## src/rtl/instruction_memory_pkg.sv

```systemverilog
// ----------------------------------------------------------------------------
// instruction_memory_pkg
//   Shared constants for the IF-stage program memory and its byte loader.
//   BYTE_SIZE       width of one loader byte
//   BYTES_PER_WORD  loader bytes packed into one instruction word
//   INSTR_NOP       word returned for out-of-range fetches (bounds-check build)
// ----------------------------------------------------------------------------
package instruction_memory_pkg;

  localparam int BYTE_SIZE      = 8;
  localparam int BYTES_PER_WORD = 4;

  localparam logic [31:0] INSTR_NOP = 32'h0000_0000;

endpackage

```

## src/rtl/instruction_memory_byte_assembler.sv

```systemverilog
// ----------------------------------------------------------------------------
// byte_assembler
//   Packs a serial byte stream into big-endian words. The first byte of a
//   word ends up in the most significant position.
// Ports
//   i_clk         clock, rising edge
//   i_reset       asynchronous active-low reset
//   i_clear       synchronous discard of the partial word
//   i_en          accept i_byte this cycle (caller already gated by full/clear)
//   i_byte        incoming byte
//   o_word        partial bytes + i_byte, valid when o_word_valid is high
//   o_word_valid  combinational: this cycle's byte completes a word
//   o_busy        partial word pending (byte count != 0)
// ----------------------------------------------------------------------------
module byte_assembler
  import instruction_memory_pkg::*;
#(
  parameter int WORD_SIZE = 32
) (
  input  logic                 i_clk,
  input  logic                 i_reset,
  input  logic                 i_clear,
  input  logic                 i_en,
  input  logic [BYTE_SIZE-1:0] i_byte,
  output logic [WORD_SIZE-1:0] o_word,
  output logic                 o_word_valid,
  output logic                 o_busy
);

  // Only the first three bytes need storage; the fourth is taken straight
  // from i_byte so the word can be committed in the same cycle.
  localparam int PART_W = WORD_SIZE - BYTE_SIZE;
  localparam logic [1:0] LAST_BYTE = 2'(BYTES_PER_WORD - 1);

  logic [PART_W-1:0] shift_q, shift_d;
  logic [1:0]        byte_cnt_q, byte_cnt_d;

  always_comb begin
    shift_d      = shift_q;
    byte_cnt_d   = byte_cnt_q;
    o_word_valid = 1'b0;
    o_word       = {shift_q, i_byte};
    if (i_clear) begin
      shift_d    = '0;
      byte_cnt_d = '0;
    end else if (i_en) begin
      if (byte_cnt_q == LAST_BYTE) begin
        o_word_valid = 1'b1;
        shift_d      = '0;
        byte_cnt_d   = '0;
      end else begin
        shift_d    = {shift_q[PART_W-BYTE_SIZE-1:0], i_byte};
        byte_cnt_d = byte_cnt_q + 2'd1;
      end
    end
  end

  always_ff @(posedge i_clk or negedge i_reset) begin
    if (!i_reset) begin
      shift_q    <= '0;
      byte_cnt_q <= '0;
    end else begin
      shift_q    <= shift_d;
      byte_cnt_q <= byte_cnt_d;
    end
  end

  assign o_busy = (byte_cnt_q != 2'd0);

endmodule

```

## src/rtl/instruction_memory.sv

```systemverilog
// ----------------------------------------------------------------------------
// instruction_memory
//   IF-stage program memory. Combinational read indexed by the PC; byte-serial
//   write from the debug/loader unit, four bytes per word (big-endian) at an
//   auto-incrementing pointer that saturates at the memory depth.
//   Optional macro IMEM_BOUNDS_CHECK_EN: fetches at or beyond the loaded
//   length return NOP and raise o_fault.
// Ports
//   i_clk          clock, rising edge
//   i_reset        asynchronous active-low reset
//   i_clear        sync clear of pointer and partial word (memory kept)
//   i_wr_en        byte write strobe
//   i_wr_byte      byte to load
//   i_pc           byte address from the PC stage
//   o_instruction  word at i_pc[ADDR_W+1:2], combinational
//   o_wr_ack       1-cycle pulse after a word is committed
//   o_wr_err       1-cycle pulse after a write attempt while full
//   o_empty        nothing loaded since reset/clear
//   o_full         write pointer reached the depth
//   o_fault        (IMEM_BOUNDS_CHECK_EN only) fetch outside loaded program
// ----------------------------------------------------------------------------
module instruction_memory
  import instruction_memory_pkg::*;
#(
  parameter int PC_SIZE           = 32,
  parameter int WORD_SIZE         = 32,
  parameter int MEM_SIZE_IN_WORDS = 64
) (
  input  logic                 i_clk,
  input  logic                 i_reset,
  input  logic                 i_clear,
  input  logic                 i_wr_en,
  input  logic [BYTE_SIZE-1:0] i_wr_byte,
  input  logic [PC_SIZE-1:0]   i_pc,
  output logic [WORD_SIZE-1:0] o_instruction,
  output logic                 o_wr_ack,
  output logic                 o_wr_err,
  output logic                 o_empty,
`ifdef IMEM_BOUNDS_CHECK_EN
  output logic                 o_full,
  output logic                 o_fault
`else
  output logic                 o_full
`endif
);

  localparam int ADDR_W = $clog2(MEM_SIZE_IN_WORDS);
  // Pointer carries one extra bit so "full" is distinguishable from "empty".
  localparam logic [ADDR_W:0] DEPTH   = (ADDR_W+1)'(MEM_SIZE_IN_WORDS);
  localparam logic [ADDR_W:0] PTR_ONE = (ADDR_W+1)'(1);

  logic [WORD_SIZE-1:0] mem [MEM_SIZE_IN_WORDS];

  logic [ADDR_W:0]      wr_ptr_q, wr_ptr_d;
  logic                 wr_ack_q, wr_ack_d;
  logic                 wr_err_q, wr_err_d;
  logic                 full;
  logic                 asm_en;
  logic [WORD_SIZE-1:0] asm_word;
  logic                 asm_word_valid;
  logic                 asm_busy;

  assign full = (wr_ptr_q == DEPTH);
  // Clear wins over a simultaneous byte; a full memory drops the byte.
  assign asm_en = i_wr_en && !full && !i_clear;

  byte_assembler #(
    .WORD_SIZE (WORD_SIZE)
  ) u_byte_assembler (
    .i_clk        (i_clk),
    .i_reset      (i_reset),
    .i_clear      (i_clear),
    .i_en         (asm_en),
    .i_byte       (i_wr_byte),
    .o_word       (asm_word),
    .o_word_valid (asm_word_valid),
    .o_busy       (asm_busy)
  );

  always_comb begin
    wr_ptr_d = wr_ptr_q;
    wr_ack_d = 1'b0;
    wr_err_d = 1'b0;
    if (i_clear) begin
      wr_ptr_d = '0;
    end else if (i_wr_en) begin
      if (full) begin
        wr_err_d = 1'b1;
      end else if (asm_word_valid) begin
        wr_ptr_d = wr_ptr_q + PTR_ONE;
        wr_ack_d = 1'b1;
      end
    end
  end

  always_ff @(posedge i_clk or negedge i_reset) begin
    if (!i_reset) begin
      wr_ptr_q <= '0;
      wr_ack_q <= 1'b0;
      wr_err_q <= 1'b0;
    end else begin
      wr_ptr_q <= wr_ptr_d;
      wr_ack_q <= wr_ack_d;
      wr_err_q <= wr_err_d;
    end
  end

  // Array is deliberately not reset: committed words survive reset/clear.
  always_ff @(posedge i_clk) begin
    if (asm_word_valid) begin
      mem[wr_ptr_q[ADDR_W-1:0]] <= asm_word;
    end
  end

  logic [ADDR_W-1:0]    rd_idx;
  logic [WORD_SIZE-1:0] rd_word;

  assign rd_idx  = i_pc[ADDR_W+1:2];
  assign rd_word = mem[rd_idx];

`ifdef IMEM_BOUNDS_CHECK_EN
  logic [PC_SIZE-3:0] pc_word;
  logic               unused_pc;

  // Compare the whole word address so high PC bits cannot alias into range.
  assign pc_word       = i_pc[PC_SIZE-1:2];
  assign o_fault       = (pc_word >= (PC_SIZE-2)'(wr_ptr_q));
  assign o_instruction = o_fault ? WORD_SIZE'(INSTR_NOP) : rd_word;
  assign unused_pc     = ^i_pc[1:0];
`else
  logic unused_pc;

  assign o_instruction = rd_word;
  assign unused_pc     = ^{i_pc[PC_SIZE-1:ADDR_W+2], i_pc[1:0]};
`endif

  assign o_wr_ack = wr_ack_q;
  assign o_wr_err = wr_err_q;
  assign o_full   = full;
  assign o_empty  = (wr_ptr_q == '0) && !asm_busy;

endmodule

```

## config.mk

```make
export PLATFORM = ihp-sg13g2
export DESIGN_NAME = instruction_memory
export DESIGN_NICKNAME = d
export VERILOG_FILES = /design/src/rtl/instruction_memory_pkg.sv /design/src/rtl/instruction_memory_byte_assembler.sv /design/src/rtl/instruction_memory.sv
export SDC_FILE = /design/constraint.sdc
export NUM_CORES = 2
export LEC_CHECK = 0
export BUFFER_PORTS_ARGS = -buffer_cell sg13g2_buf_2
export CORE_ASPECT_RATIO = 1.4
export CORE_MARGIN = 20
export CORE_UTILIZATION = 60
export CTS_CLUSTER_SIZE = 8
export DETAILED_ROUTE_END_ITERATION = 10
export GPL_ROUTABILITY_DRIVEN = 0
export GPL_TIMING_DRIVEN = 0
export PLACE_DENSITY = 0.8
export SYNTH_ARGS = -nofsm -noshare
export SYNTH_HDL_FRONTEND = slang
export SYNTH_SLANG_ARGS = --single-unit
```

## constraint.sdc

```tcl
create_clock -name i_clk -period 1.6 [get_ports i_clk]
set_input_delay 0.24 -clock i_clk [delete_from_list [all_inputs] [get_ports i_clk]]
set_output_delay 0.24 -clock i_clk [all_outputs]
set_load 0.02 [all_outputs]
```

==> results.json <==
{
  "hpwl_um": 460000,
  "grtUsageTotal": 0.220,
  "die_x_um": 500,
  "core_sq_um": 293000,
  "synth_cells": 5963,
  "htree_levels": 6,
  "cts_root_buffer": "buf_16",
  "routed_wl_um": 669000,
  "ios": 80,
  "nWellTaps": 0,
  "dr.pass1.iters": 5,
  "worstPathRequired_ns": 1.36,
  "grt_pass1_wl_um": 767000,
  "cts.sinks": 2083,
  "rr_endpoint": "mem[25][23]$_DFFE_PP_",
  "whs_path_depth": 3,
  "end_kind": "primary output",
  "p_per_area_nw_per_um2": 539,
  "hp-start": "i_wr_byte[7]",
  "hp-class": "primary input to flop",
  "setup_ws_ns": -0.773,
  "crit_fanout": 6,
  "fin_nets": 9529,
  "fin_crit_ns": 2.37,
  "grt_max_degree": 17,
  "viasPerCell": 7.89,
  "yosysSeqAreaShare": 0.575,
  "path_clk_slew_ns": 0.02,
  "fin_crit_sh": 1.48,
  "cts_made_buffers": 342,
  "worstHoldEndpoint": "mem[19][7]$_DFFE_PP_",
  "setup_viol": 1662,
  "holdWs_ns": 0.195,
  "ys.warnings.count": 1,
  "vias": 75100,
  "failed_checks": "fanout limit, setup timing",
  "path_cells": "buf_16 -> nor2b_1 -> buf_2 -> a221oi_1 -> o21ai_1 -> nand4_1 -> a221oi_1 -> buf_2",
  "avgRoutedWirePerCell_um": 70.4,
  "worst_r2r_path_depth": 14,
  "start_kind": "primary input",
  "drv_fanout": 5,
  "drv_slew": 0,
  "avgSynthCellArea_sq_um": 29.8,
  "worst_path_max_delay_cell": "a221oi_1",
  "die_height_um": 684,
  "r2r_slack_ns": -0.39,
  "cpPeakStageDelay_ns": 0.41,
  "status": "finished with violations",
  "rows": 169,
  "initial_core_util": 0.605,
  "antenna_left": 0,
  "p_leak_nw": 6260,
  "syn_area_sq_um": 178000,
  "clock_latency_ns": 0.47,
  "dieArea_sq_um": 342000,
  "syn2layout_area_growth_pct": 33.8,
  "ir_drop_mv": 16.3,
  "grt_overflow": 0,
  "hold_violations": 0,
  "r2r-start": "wr_ptr_q[2]$_DFFE_PN0P_",
  "ys_ff_latch": 2083,
  "worstMarginPinSlew_ns": 0.573,
  "clock_skew_ns": 0.0205,
  "setup.worst_path.class": "primary input to primary output",
  "drv_cap": 0,
  "port_buffers": 37,
  "antenna_found_initial": 13,
  "drive_gt1_frac": 0.173,
  "fin_util": 0.810,
  "synthDistinctLibCells": 38,
  "fmax_mhz": 421,
  "relSlewSlack": 0.772,
  "drtIter0Drc": 10400,
  "drc": 0,
  "cts_tree": "done",
  "cts_buffer_depth": 4,
  "grt_setup_unrepaired": "yes",
  "first_global_vias": 65100,
  "worstPathArrival_ns": 2.13
}
-- logic make-up (layout without fill, tap and decap cells) --
group | after synthesis | after routing | share of synthesized area
buffers and inverters | 768 | 2257 | 0.0615
other | 1 | 2060 | 0.0000409
flip-flops | 2083 | 2083 | 0.575
AO/OA/AOI/OAI | 173 | 173 | 0.0105
XOR/XNOR | 8 | 8 | 0.000654
multiplexers | 2699 | 2699 | 0.341
AND/OR/NAND/NOR | 231 | 231 | 0.0117
-- cells in the final DEF (no fill, tap or decap), types with 12 or more instances in the layout --
cell and count:
mux2_1 2113, dfrbpq_1 2059, tiehi 2048, buf_16 814, buf_1 718, mux4_1 580
buf_8 432, buf_2 128, buf_4 126, a22oi_1 99, nor2_2 44, nor2_1 35
inv_1 28, o21ai_1 27, nand2b_1 27, nand2_2 25, dfrbpq_2 24, nand3_1 22
nand2_1 19, a21oi_2 18, a221oi_1 18, antennanp 12, and2_1 12
-- layer usage --
layer   vias up  share of wire  GRT usage  routed length (um)
Metal5        -          0.014    0.00464                9350
Metal4      688           0.21      0.105              142000
Metal3     7288           0.36      0.302              241000
Metal2    37600           0.41      0.496              277000
Metal1    29500              -          -                   -
-- layout make-up --
cell class | instances | area, sq um
plain buffers | 710 | 15100
multi-input cells | 3111 | 64900
repair buffers | 1157 | 24100
tie cells | 2048 | 14900
diodes | 12 | 65.3
clock buffers | 358 | 16200
fillers | 7793 | 55900
flip-flops and latches | 2083 | 102000
inverters | 32 | 216
-- per-stage QoR --
step / instances / cell area [sq um] / setup TNS [ns] / total power (W) / setup WS [ns]
final: 9511 / 238000 / -238.07 / 0.128 / -0.773
after global routing: 9499 / 237000 / -277.09 / 0.129 / -1.01
after CTS: 9104 / 223000 / -334.16 / 0.125 / -0.743
after detailed placement: 8629 / 197000 / -907.25 / 0.0767 / -3.72
after global placement: 8047 / 193000 / -48.71 / 0.0760 / -1.49
after floorplan: 8010 / 192000 / 0 / 0.0743 / 0.0259
-- worst max-delay path: cells and delay by family --
| family | cells | cell delay (ns) |
|---|---|---|
| AO/OA/AOI/OAI | 3 | 0.86 |
| buffers and inverters | 3 | 0.56 |
| AND/OR/NAND/NOR | 2 | 0.44 |
-- state kept, by name (all words and copies together) (netlist names) --
name / cells
u_byte_assembler.shift_q: 24
mem: 2048
u_byte_assembler.byte_cnt_q: 2
wr_ptr_q: 7
o_wr_ack: 1
o_wr_err: 1
-- where the power goes --
group	switching (W)	total, W	internal, W
Sequential	0.0000375	0.0707	0.0706
Combinational	0.00411	0.00729	0.00318
Clock	0.0175	0.0501	0.0326
-- Yosys cell counts --
master,instances,share of area
nor3_1,3,0.00015
nand2b_1,27,0.0014
nand2b_2,3,0.00025
buf_1,278,0.011
nor2b_2,4,0.00029
nand3_1,22,0.0011
a21o_1,4,0.00029
xnor2_1,3,0.00025
inv_1,29,0.00089
nand2_1,40,0.0016
buf_8,212,0.028
dfrbpq_1,2083,0.57
buf_16,21,0.0054
or4_1,1,0.000082
o21ai_1,27,0.0014
nor2_2,27,0.0017
a221oi_1,18,0.0015
nor4_2,1,0.00012
nor2b_1,14,0.00072
mux2_1,2119,0.22
nand3b_1,1,0.000072
buf_2,92,0.0047
nor2_1,52,0.0021
and2_1,16,0.00082
xor2_1,5,0.00041
and3_2,1,0.000072
a21oi_1,25,0.0013
nand4_1,6,0.00037
nand2_2,4,0.00025
and3_1,3,0.00021
a22oi_1,99,0.0060
buf_4,133,0.011
inv_2,3,0.00012
nor3_2,2,0.00018
or2_1,3,0.00015
mux4_1,580,0.12
tiehi,1,0.000041
nor4_1,1,0.000061
-- how the worst max path moves through the flow --
stage	from	endpoint	slack, ns	cells after the start
after floorplan	i_pc[4]	o_instruction[0]	0.03	8
after global placement	i_pc[3]	o_instruction[3]	-1.49	8
after detailed placement	i_pc[3]	o_instruction[18]	-3.72	13
after CTS	i_pc[3]	o_instruction[9]	-0.74	11
after global routing	mem[51][11]$_DFFE_PP_	o_instruction[11]	-1.01	6
final	i_pc[2]	o_instruction[11]	-0.77	8
-- repair_timing --
action / in CTS / in global routing
hold endpoints to repair: 10 / 1
setup buffers: 117 / 420
endpoints found under the setup margin: 1850 / 1848
pin swaps: 77 / 87
hold buffers: 6 / 1
gates resized for setup: 1035 / 1013
Note: power is estimated with default switching activity, not from simulation.
